**src/rtl/i2s_sample_receiver.sv**
```systemverilog
// rtl/i2s_sample_receiver.sv - I2S receiver extracting one 16-bit sample per frame (left, right or mono mix)
module i2s_sample_receiver #(
    parameter int CHANNEL_SEL = 0,
    parameter int SLOT_BITS   = 32
) (
    input  logic        clk,
    input  logic        reset,
    input  logic        bclk,
    input  logic        lrclk,
    input  logic        sdata,
    output logic        new_sample,
    output logic [15:0] sample_out,
    output logic        frame_error
);

    if (SLOT_BITS < 17 || SLOT_BITS > 32 || CHANNEL_SEL < 0 || CHANNEL_SEL > 2) begin : g_bad_param
        $error("i2s_sample_receiver: illegal SLOT_BITS or CHANNEL_SEL");
    end

    localparam logic SEL_RIGHT = (CHANNEL_SEL == 1);
    localparam logic MONO      = (CHANNEL_SEL == 2);

    typedef enum logic [1:0] {S_SYNC, S_HUNT, S_CAPTURE, S_DONE} state_t;

    state_t      r_state;
    logic        r_bclk_meta, r_bclk_sync, r_bclk_hist;
    logic        r_lr_meta, r_lr_sync;
    logic        r_sd_meta, r_sd_sync;
    logic        r_prev_lr;
    logic        r_chan;
    logic [4:0]  r_cnt;
    logic [14:0] r_shift;
    logic [15:0] r_left;
    logic        r_left_valid;

    logic        w_bit_evt;
    logic        w_lr_change;
    logic [15:0] w_word;
    logic [15:0] w_avg;

    assign w_bit_evt   = r_bclk_sync & ~r_bclk_hist;
    assign w_lr_change = r_lr_sync != r_prev_lr;
    // The 16th bit is taken straight from the synchronizer so the word is ready on its own bit event
    assign w_word      = {r_shift, r_sd_sync};
    // floor((L+R)/2) computed as halves plus the carry of the two LSBs; equals the 17-bit sum >>> 1
    assign w_avg       = {r_left[15], r_left[15:1]} + {w_word[15], w_word[15:1]}
                       + {15'd0, r_left[0] & w_word[0]};

    always_ff @(posedge clk) begin
        if (reset) begin
            r_state      <= S_SYNC;
            r_bclk_meta  <= 1'b0;
            r_bclk_sync  <= 1'b0;
            r_bclk_hist  <= 1'b0;
            r_lr_meta    <= 1'b0;
            r_lr_sync    <= 1'b0;
            r_sd_meta    <= 1'b0;
            r_sd_sync    <= 1'b0;
            r_prev_lr    <= 1'b0;
            r_chan       <= 1'b0;
            r_cnt        <= 5'd0;
            r_shift      <= 15'd0;
            r_left       <= 16'd0;
            r_left_valid <= 1'b0;
            new_sample   <= 1'b0;
            frame_error  <= 1'b0;
            sample_out   <= 16'h0000;
        end else begin
            r_bclk_meta <= bclk;
            r_bclk_sync <= r_bclk_meta;
            r_bclk_hist <= r_bclk_sync;
            r_lr_meta   <= lrclk;
            r_lr_sync   <= r_lr_meta;
            r_sd_meta   <= sdata;
            r_sd_sync   <= r_sd_meta;
            new_sample  <= 1'b0;
            frame_error <= 1'b0;

            if (w_bit_evt) begin
                case (r_state)
                    S_SYNC: begin
                        r_prev_lr <= r_lr_sync;
                        r_state   <= S_HUNT;
                    end
                    S_HUNT, S_DONE: begin
                        if (w_lr_change) begin
                            r_prev_lr <= r_lr_sync;
                            r_chan    <= r_lr_sync;
                            r_cnt     <= 5'd0;
                            r_state   <= S_CAPTURE;
                        end
                    end
                    S_CAPTURE: begin
                        if (w_lr_change) begin
                            frame_error  <= 1'b1;
                            r_left_valid <= 1'b0;
                            r_prev_lr    <= r_lr_sync;
                            r_chan       <= r_lr_sync;
                            r_cnt        <= 5'd0;
                        end else begin
                            r_shift <= w_word[14:0];
                            r_cnt   <= r_cnt + 5'd1;
                            if (r_cnt == 5'd15) begin
                                r_state <= S_DONE;
                                if (MONO) begin
                                    if (!r_chan) begin
                                        r_left       <= w_word;
                                        r_left_valid <= 1'b1;
                                    end else if (r_left_valid) begin
                                        sample_out   <= w_avg;
                                        new_sample   <= 1'b1;
                                        r_left_valid <= 1'b0;
                                    end
                                end else if (r_chan == SEL_RIGHT) begin
                                    sample_out <= w_word;
                                    new_sample <= 1'b1;
                                end
                            end
                        end
                    end
                    default: r_state <= S_SYNC;
                endcase
            end
        end
    end

endmodule

```
**config.mk**
```make
export PLATFORM = asap7
export DESIGN_NAME = i2s_sample_receiver
export DESIGN_NICKNAME = d
export VERILOG_FILES = /design/src/rtl/i2s_sample_receiver.sv
export SDC_FILE = /design/constraint.sdc
export NUM_CORES = 1
export LEC_CHECK = 0
export BUFFER_PORTS_ARGS = -buffer_cell BUFx2_ASAP7_75t_R
export CORE_MARGIN = 1
export CORE_UTILIZATION = 45
export CORNER = BC
export DETAILED_ROUTE_END_ITERATION = 16
export GPL_ROUTABILITY_DRIVEN = 0
export GPL_TIMING_DRIVEN = 0
export HOLD_SLACK_MARGIN = 2.0
export PLACE_DENSITY = 0.65
export SLEW_MARGIN = 20
export SYNTH_ARGS = -nofsm -noshare
export SYNTH_HDL_FRONTEND = slang
export SYNTH_SLANG_ARGS = --single-unit
```
**constraint.sdc**
```tcl
# times in ps, capacitances in fF
create_clock -name clk -period 400 [get_ports clk]
set_input_delay 80 -clock clk [delete_from_list [all_inputs] [get_ports clk]]
set_output_delay 80 -clock clk [all_outputs]
set_load 1 [all_outputs]
```
==> impl_metrics.toml, run 1 <==
[outcome]
status = "finished, final reports clean"

[worst_setup_path]
cp_data_arrival_time_ps = 225
r2r_setup_slack_ps = 205
crit_type = "reg2reg"
cp_max_fo = 10
required_ps = 430
rr_worst_depth = 5
worst_setup_path_end_kind = "flop"
worstReg2RegStart = "r_prev_lr"
r2r-end = "sample_out[10]"
crit_path_start_kind = "flop"

[synth]
synth_flop_cell = "DFFHQNx1"
synth_top_area_share_pct = 47.4
yosys_register_bits = 49
syn_area_um2 = 30.2
synth.area.top_cells = "DFFHQNx1 47%, AOI211x1 9.3%, OA211x2 8.1%"
yosysMostFrequentCell = "DFFHQNx1"
synth_top_area_cell = "DFFHQNx1"
yosys-top-cells-count = "49 x DFFHQNx1, 38 x INVx1, 21 x OA211x2"
syn_nets = 219
synthCells = 214
yosysWarnings = 1
ys_seq_area_share_pct = 47.4
ys_types = 29
syn_avg_cell_area_um2 = 0.141
postSynth.asyncResetShare_pct = 0

[timing]
slew_viol_final = 0
tns_ps = 0
finClkSkew_ps = 4.70
relSlewSlack_pct = 84.7
fin_ws_ps = 205
setup_viol = 0
hold_ws_ps = 35.0
hold_violations = 0
rsz0062_at_grt = "false"
worstMarginPinSlew_ps = 48.8
period_needed_ps = 195
finalCritPeriodShare_pct = 48.8
max_freq_mhz = 5130

[final_layout]
area_growth_pct = 14.1
num-fill-cells = 361
drive_above_1_share_pct = 31.3
regArea_um2 = 14.3
nets = 247
multi_input_area_um2 = 13.0
n_antenna_cell = 0

[worst_hold_path]
hp-start = "r_bclk_meta"
min_path_type = "reg2reg"
min_path_cells = 1
min_to = "r_bclk_sync"

[clock_tree]
cts_sinks = 49
htreeDepth = 2
cts_resized = 0
cts_hold_buf = 0
cts_root_buffer = "BUFx2"
clk_pin_slew_ps = 34
cts_tree = "built"
clk_latency_ps = 42
cts_max_path_buffers = 2
cts_buffers = 5
postCtsSetupRepairBufs = 0

[place]
hpwl_um = 323
dp_slack_ps = 193
port_buffers = 21

[floorplanning]
die_area_um2 = 104
core-area_um2 = 66.0
rows = 30
chipWidth_um = 10.2
fp.dieH_um = 10.2
ios = 23
start_util_pct = 45.7

[route]
drcViolationCount = 0
wl_um = 457
wl_per_cell_um = 1.51
via_count = 1839
drt_iter0_drc = 38
via_per_inst = 6.07
drt_pre_antenna_iters = 4
ant_nets = 0

[grt]
grt_first_pass_wirelength_um = 754
grt_use_total_pct = 5.70
grt_pass1_vias = 1770
grt_max_degree = 17
gr-total-overflow = 0

[pwr]
power.static_leakage_nw = 20.9
powerDensity_mw_per_mm2 = 9220
ir_worst_vdd_v = 0.00370

[flow_run]
maxCapViolCount = 0
## cell usage in the layout, fill, tap and decap left out, drive strengths merged, types with 5 or more instances in the layout
cell type  netlist  routed
DFFHQN          49      49
INV             38      40
BUF             13      40
OA211           21      21
AND3            19      19
NAND2           17      17
AOI211          16      16
OR3              7       7
AND2             6       6
AND4             5       5
NOR2             5       5
## through the flow
step	area, um^2	utilization (%)	instances	power, mW
final	34.4	52.1	303	0.317
after global routing	34.4	52.1	303	0.325
after CTS	34.4	52.1	303	0.319
after detailed placement	33.4	50.6	295	0.205
after global placement	33.4	50.6	295	0.205
after floorplan	30.2	-	214	0.203
## final cells by class
class                      instances  area share (%)
multi-input combinational        114            37.7
sequential                        49            41.5
tap                               60            5.08
timing repair buffer              21            4.45
buffer                            13            3.56
inverter                          38            4.83
clock buffer                       6            2.33
clock inverter                     2           0.508
## per-layer routing
| layer | GRT usage, % | vias to the layer above | wire [um] |
|---|---|---|---|
| M3 | 10.9 | 53 | 211 |
| M5 | 1.85 | 0 | 12 |
| M7 | 0 | - | 0 |
| M1 | - | 784 | - |
| M6 | 0 | 0 | 0 |
| M4 | 2.10 | 20 | 28 |
| M2 | 13.1 | 982 | 204 |
## flip-flops by register name (all words and copies together), names as in the netlist, 2 cells and up
| signal | cells |
|---|---|
| r_shift | 15 |
| r_cnt | 5 |
| r_state | 2 |
| sample_out | 16 |
## report_power, final
| group | leakage [nW] | switching [mW] | total, mW | internal, mW |
|---|---|---|---|---|
| sequential | 8.06 | 0.00162 | 0.187 | 0.185 |
| combinational | 12.0 | 0.00678 | 0.0111 | 0.00435 |
| clock | 0.805 | 0.0649 | 0.119 | 0.0545 |
## worst max-delay path: stages, from the launching register on
cell	delay, ps
DFFHQNx1	51
XNOR2x1	31
AND5x2	44
NAND2x2	18
BUFx12f	20
AOI211x1	11
## cells by family (layout without fill, tap and decap cells)
| kind of cell | Yosys count | count (layout) | synth area share, % |
|---|---|---|---|
| compound gates | 46 | 46 | 21.1 |
| xor+xnor | 2 | 2 | 1.11 |
| buf+inv | 51 | 80 | 9.57 |
| flops | 49 | 49 | 47.4 |
| simple gates | 66 | 66 | 20.8 |
## worst max-delay path by stage
stage / slack (ps) / end / startpoint / depth (start not counted)
after floorplan: 203 / r_cnt[2] / reset / 5
after global placement: 192 / r_cnt[2] / reset / 5
after detailed placement: 193 / r_cnt[2] / reset / 5
after CTS: 206 / r_shift[12] / r_state[0] / 6
after global routing: 197 / sample_out[9] / r_prev_lr / 5
final: 205 / sample_out[10] / r_prev_lr / 5
No activity file was read; power rests on OpenSTA's default activity.
==> run 2, diff against run 1 <==
Settings changed: PLACE_DENSITY 0.65 to 0.68.
Clock period 400 ps to 174 ps, I/O delays scaled along.
==> run 2 against run 1 <==
Net effect: critical path depth grew 1; sequential share of layout area shrank 2.1 points; utilization grew 3.0 points; non-clock buffer count grew 17; highest routed layer unchanged; clock power grew 140%.
==> impl_metrics.toml, run 2 (synthesis gave the netlist of run 1 again) <==
[outcome]
status = "finished, final reports clean"

[place]
hpwl_um = 327
dp_slack_ps = -11.7
port_buffers = 21

[timing]
worstMarginPinSlew_ps = 43.4
setup_viol = 0
slew_viol_final = 0
rsz0062_at_grt = "true"
relSlewSlack_pct = 86.4
max_freq_mhz = 5760
period_needed_ps = 174
finClkSkew_ps = 4.28
hold_ws_ps = 10.9
hold_violations = 0
fin_ws_ps = 0.291
finalCritPeriodShare_pct = 99.8

[worst_setup_path]
crit_type = "reg2reg"
cp_data_arrival_time_ps = 208
worst_setup_path_end_kind = "flop"
cp_max_fo = 5
crit_path_start_kind = "flop"
required_ps = 209

[final_layout]
num-fill-cells = 357
final_cell_mix = "44 x DFFHQNx1, 37 x INVx1, 35 x BUFx2, 21 x OA211x2, 19 x AND3x1"
largest_register_ffs = 16
regMostFlops = "sample_out"
final_common_cell = "DFFHQNx1"
area_growth_pct = 20.7
nets = 264
n_antenna_cell = 0
drive_above_1_share_pct = 38.1
largest_registers = "sample_out x16, r_shift x15, r_cnt x5"

[floorplanning]
die_area_um2 = 104
core-area_um2 = 66.0
rows = 30
chipWidth_um = 10.2
ios = 23
fp.dieH_um = 10.2
start_util_pct = 45.7

[route]
drt_iter0_drc = 19
via_count = 1927
wl_um = 479
drcViolationCount = 0
via_per_inst = 6.02
ant_nets = 0
drt_pre_antenna_iters = 2
wl_per_cell_um = 1.50

[clock_tree]
cts_sinks = 49
cts_max_path_buffers = 2
cts_buffers = 5
cts_root_buffer = "BUFx2"
htreeDepth = 2
clk_pin_slew_ps = 36
cts_tree = "built"
clk_latency_ps = 43

[pwr]
ir_worst_vdd_v = 0.00526
powerDensity_mw_per_mm2 = 20600
power.static_leakage_nw = 24.3

[grt]
grt_use_total_pct = 6.11
gr-total-overflow = 0
grt_first_pass_wirelength_um = 801
grt_max_degree = 18
grt_pass1_vias = 1834

[flow_run]
maxCapViolCount = 0

[worst_hold_path]
min_path_type = "in2reg"
run 2: changes by cell type in the layout (fill, tap and decap cells not counted), moves of 2 or more:
| cell | before | now |
|---|---|---|
| BUFx3 | 3 | 15 |
| BUFx6f | 0 | 4 |
| DFFHQNx1 | 49 | 44 |
| DFFHQNx2 | 0 | 5 |
| INVx6 | 0 | 2 |
run 2: area by class of cell:
cell class | count | area (um^2) | area share (%)
Tap cell | 60 | 1.75 | 4.81
Buffer | 13 | 1.53 | 4.21
Inverter | 38 | 1.68 | 4.61
Multi-Input combinational cell | 114 | 13.0 | 35.6
Clock inverter | 2 | 0.233 | 0.641
Sequential cell | 49 | 14.4 | 39.4
Timing Repair Buffer | 38 | 3.08 | 8.45
Clock buffer | 6 | 0.802 | 2.20
run 2: per-layer routing:
layer	wire, um	vias up	share of wire, %	global-route usage, %
M1	-	818	-	-
M2	192	1013	40	13.1
M3	231	86	48	12.4
M4	41	10	8.6	2.26
M5	13	0	2.7	1.97
M6	0	0	0	0
M7	0	-	0	0
run 2: power breakdown:
part,total (mW),internal [mW],leakage (nW),switching [mW]
Sequential,0.429,0.426,8.28,0.00295
Combinational,0.0322,0.0146,15.1,0.0176
Clock,0.287,0.129,0.870,0.158
Total,0.748,0.569,24.3,0.179
run 2: per-stage QoR:
stage / TNS, ps / cell area [um^2] / util [%] / power, mW / instances
final: 0 / 36.4 / 55.1 / 0.748 / 320
after global routing: -18.9 / 36.4 / 55.1 / 0.765 / 320
after CTS: 0 / 36.1 / 54.7 / 0.749 / 317
after detailed placement: -265 / 33.6 / 50.9 / 0.471 / 295
after global placement: -237 / 33.6 / 50.9 / 0.471 / 295
after floorplan: 0 / 30.3 / - / 0.467 / 214
run 2: path summary, 6_finish.rpt:
path | startpoint | slack, ps | cells past startpoint | end
worst max-delay path | r_prev_lr | 0.3 | 6 | r_shift[8]
worst min-delay path | lrclk | 11 | 3 | r_lr_meta
worst max register to register | r_prev_lr | 0.3 | 6 | r_shift[8]
worst min register to register | r_bclk_meta | 31 | 1 | r_bclk_sync
run 2: critical path: stages, from the launching register on:
cell and delay [ps]:
DFFHQNx1 52, XOR2x2 25, OR5x1 29, BUFx6f 16, BUFx6f 14, NAND2x1 7, OA211x2 21
run 2: timing repair:
| action | CTS | global route |
|---|---|---|
| hold endpoints to repair | 3 | 1 |
| pin swaps | 3 | 4 |
| gates resized for setup | 7 | 1 |
| hold buffers | 3 | 1 |
| setup buffers | 11 | 2 |
| setup endpoints to repair | 26 | 19 |
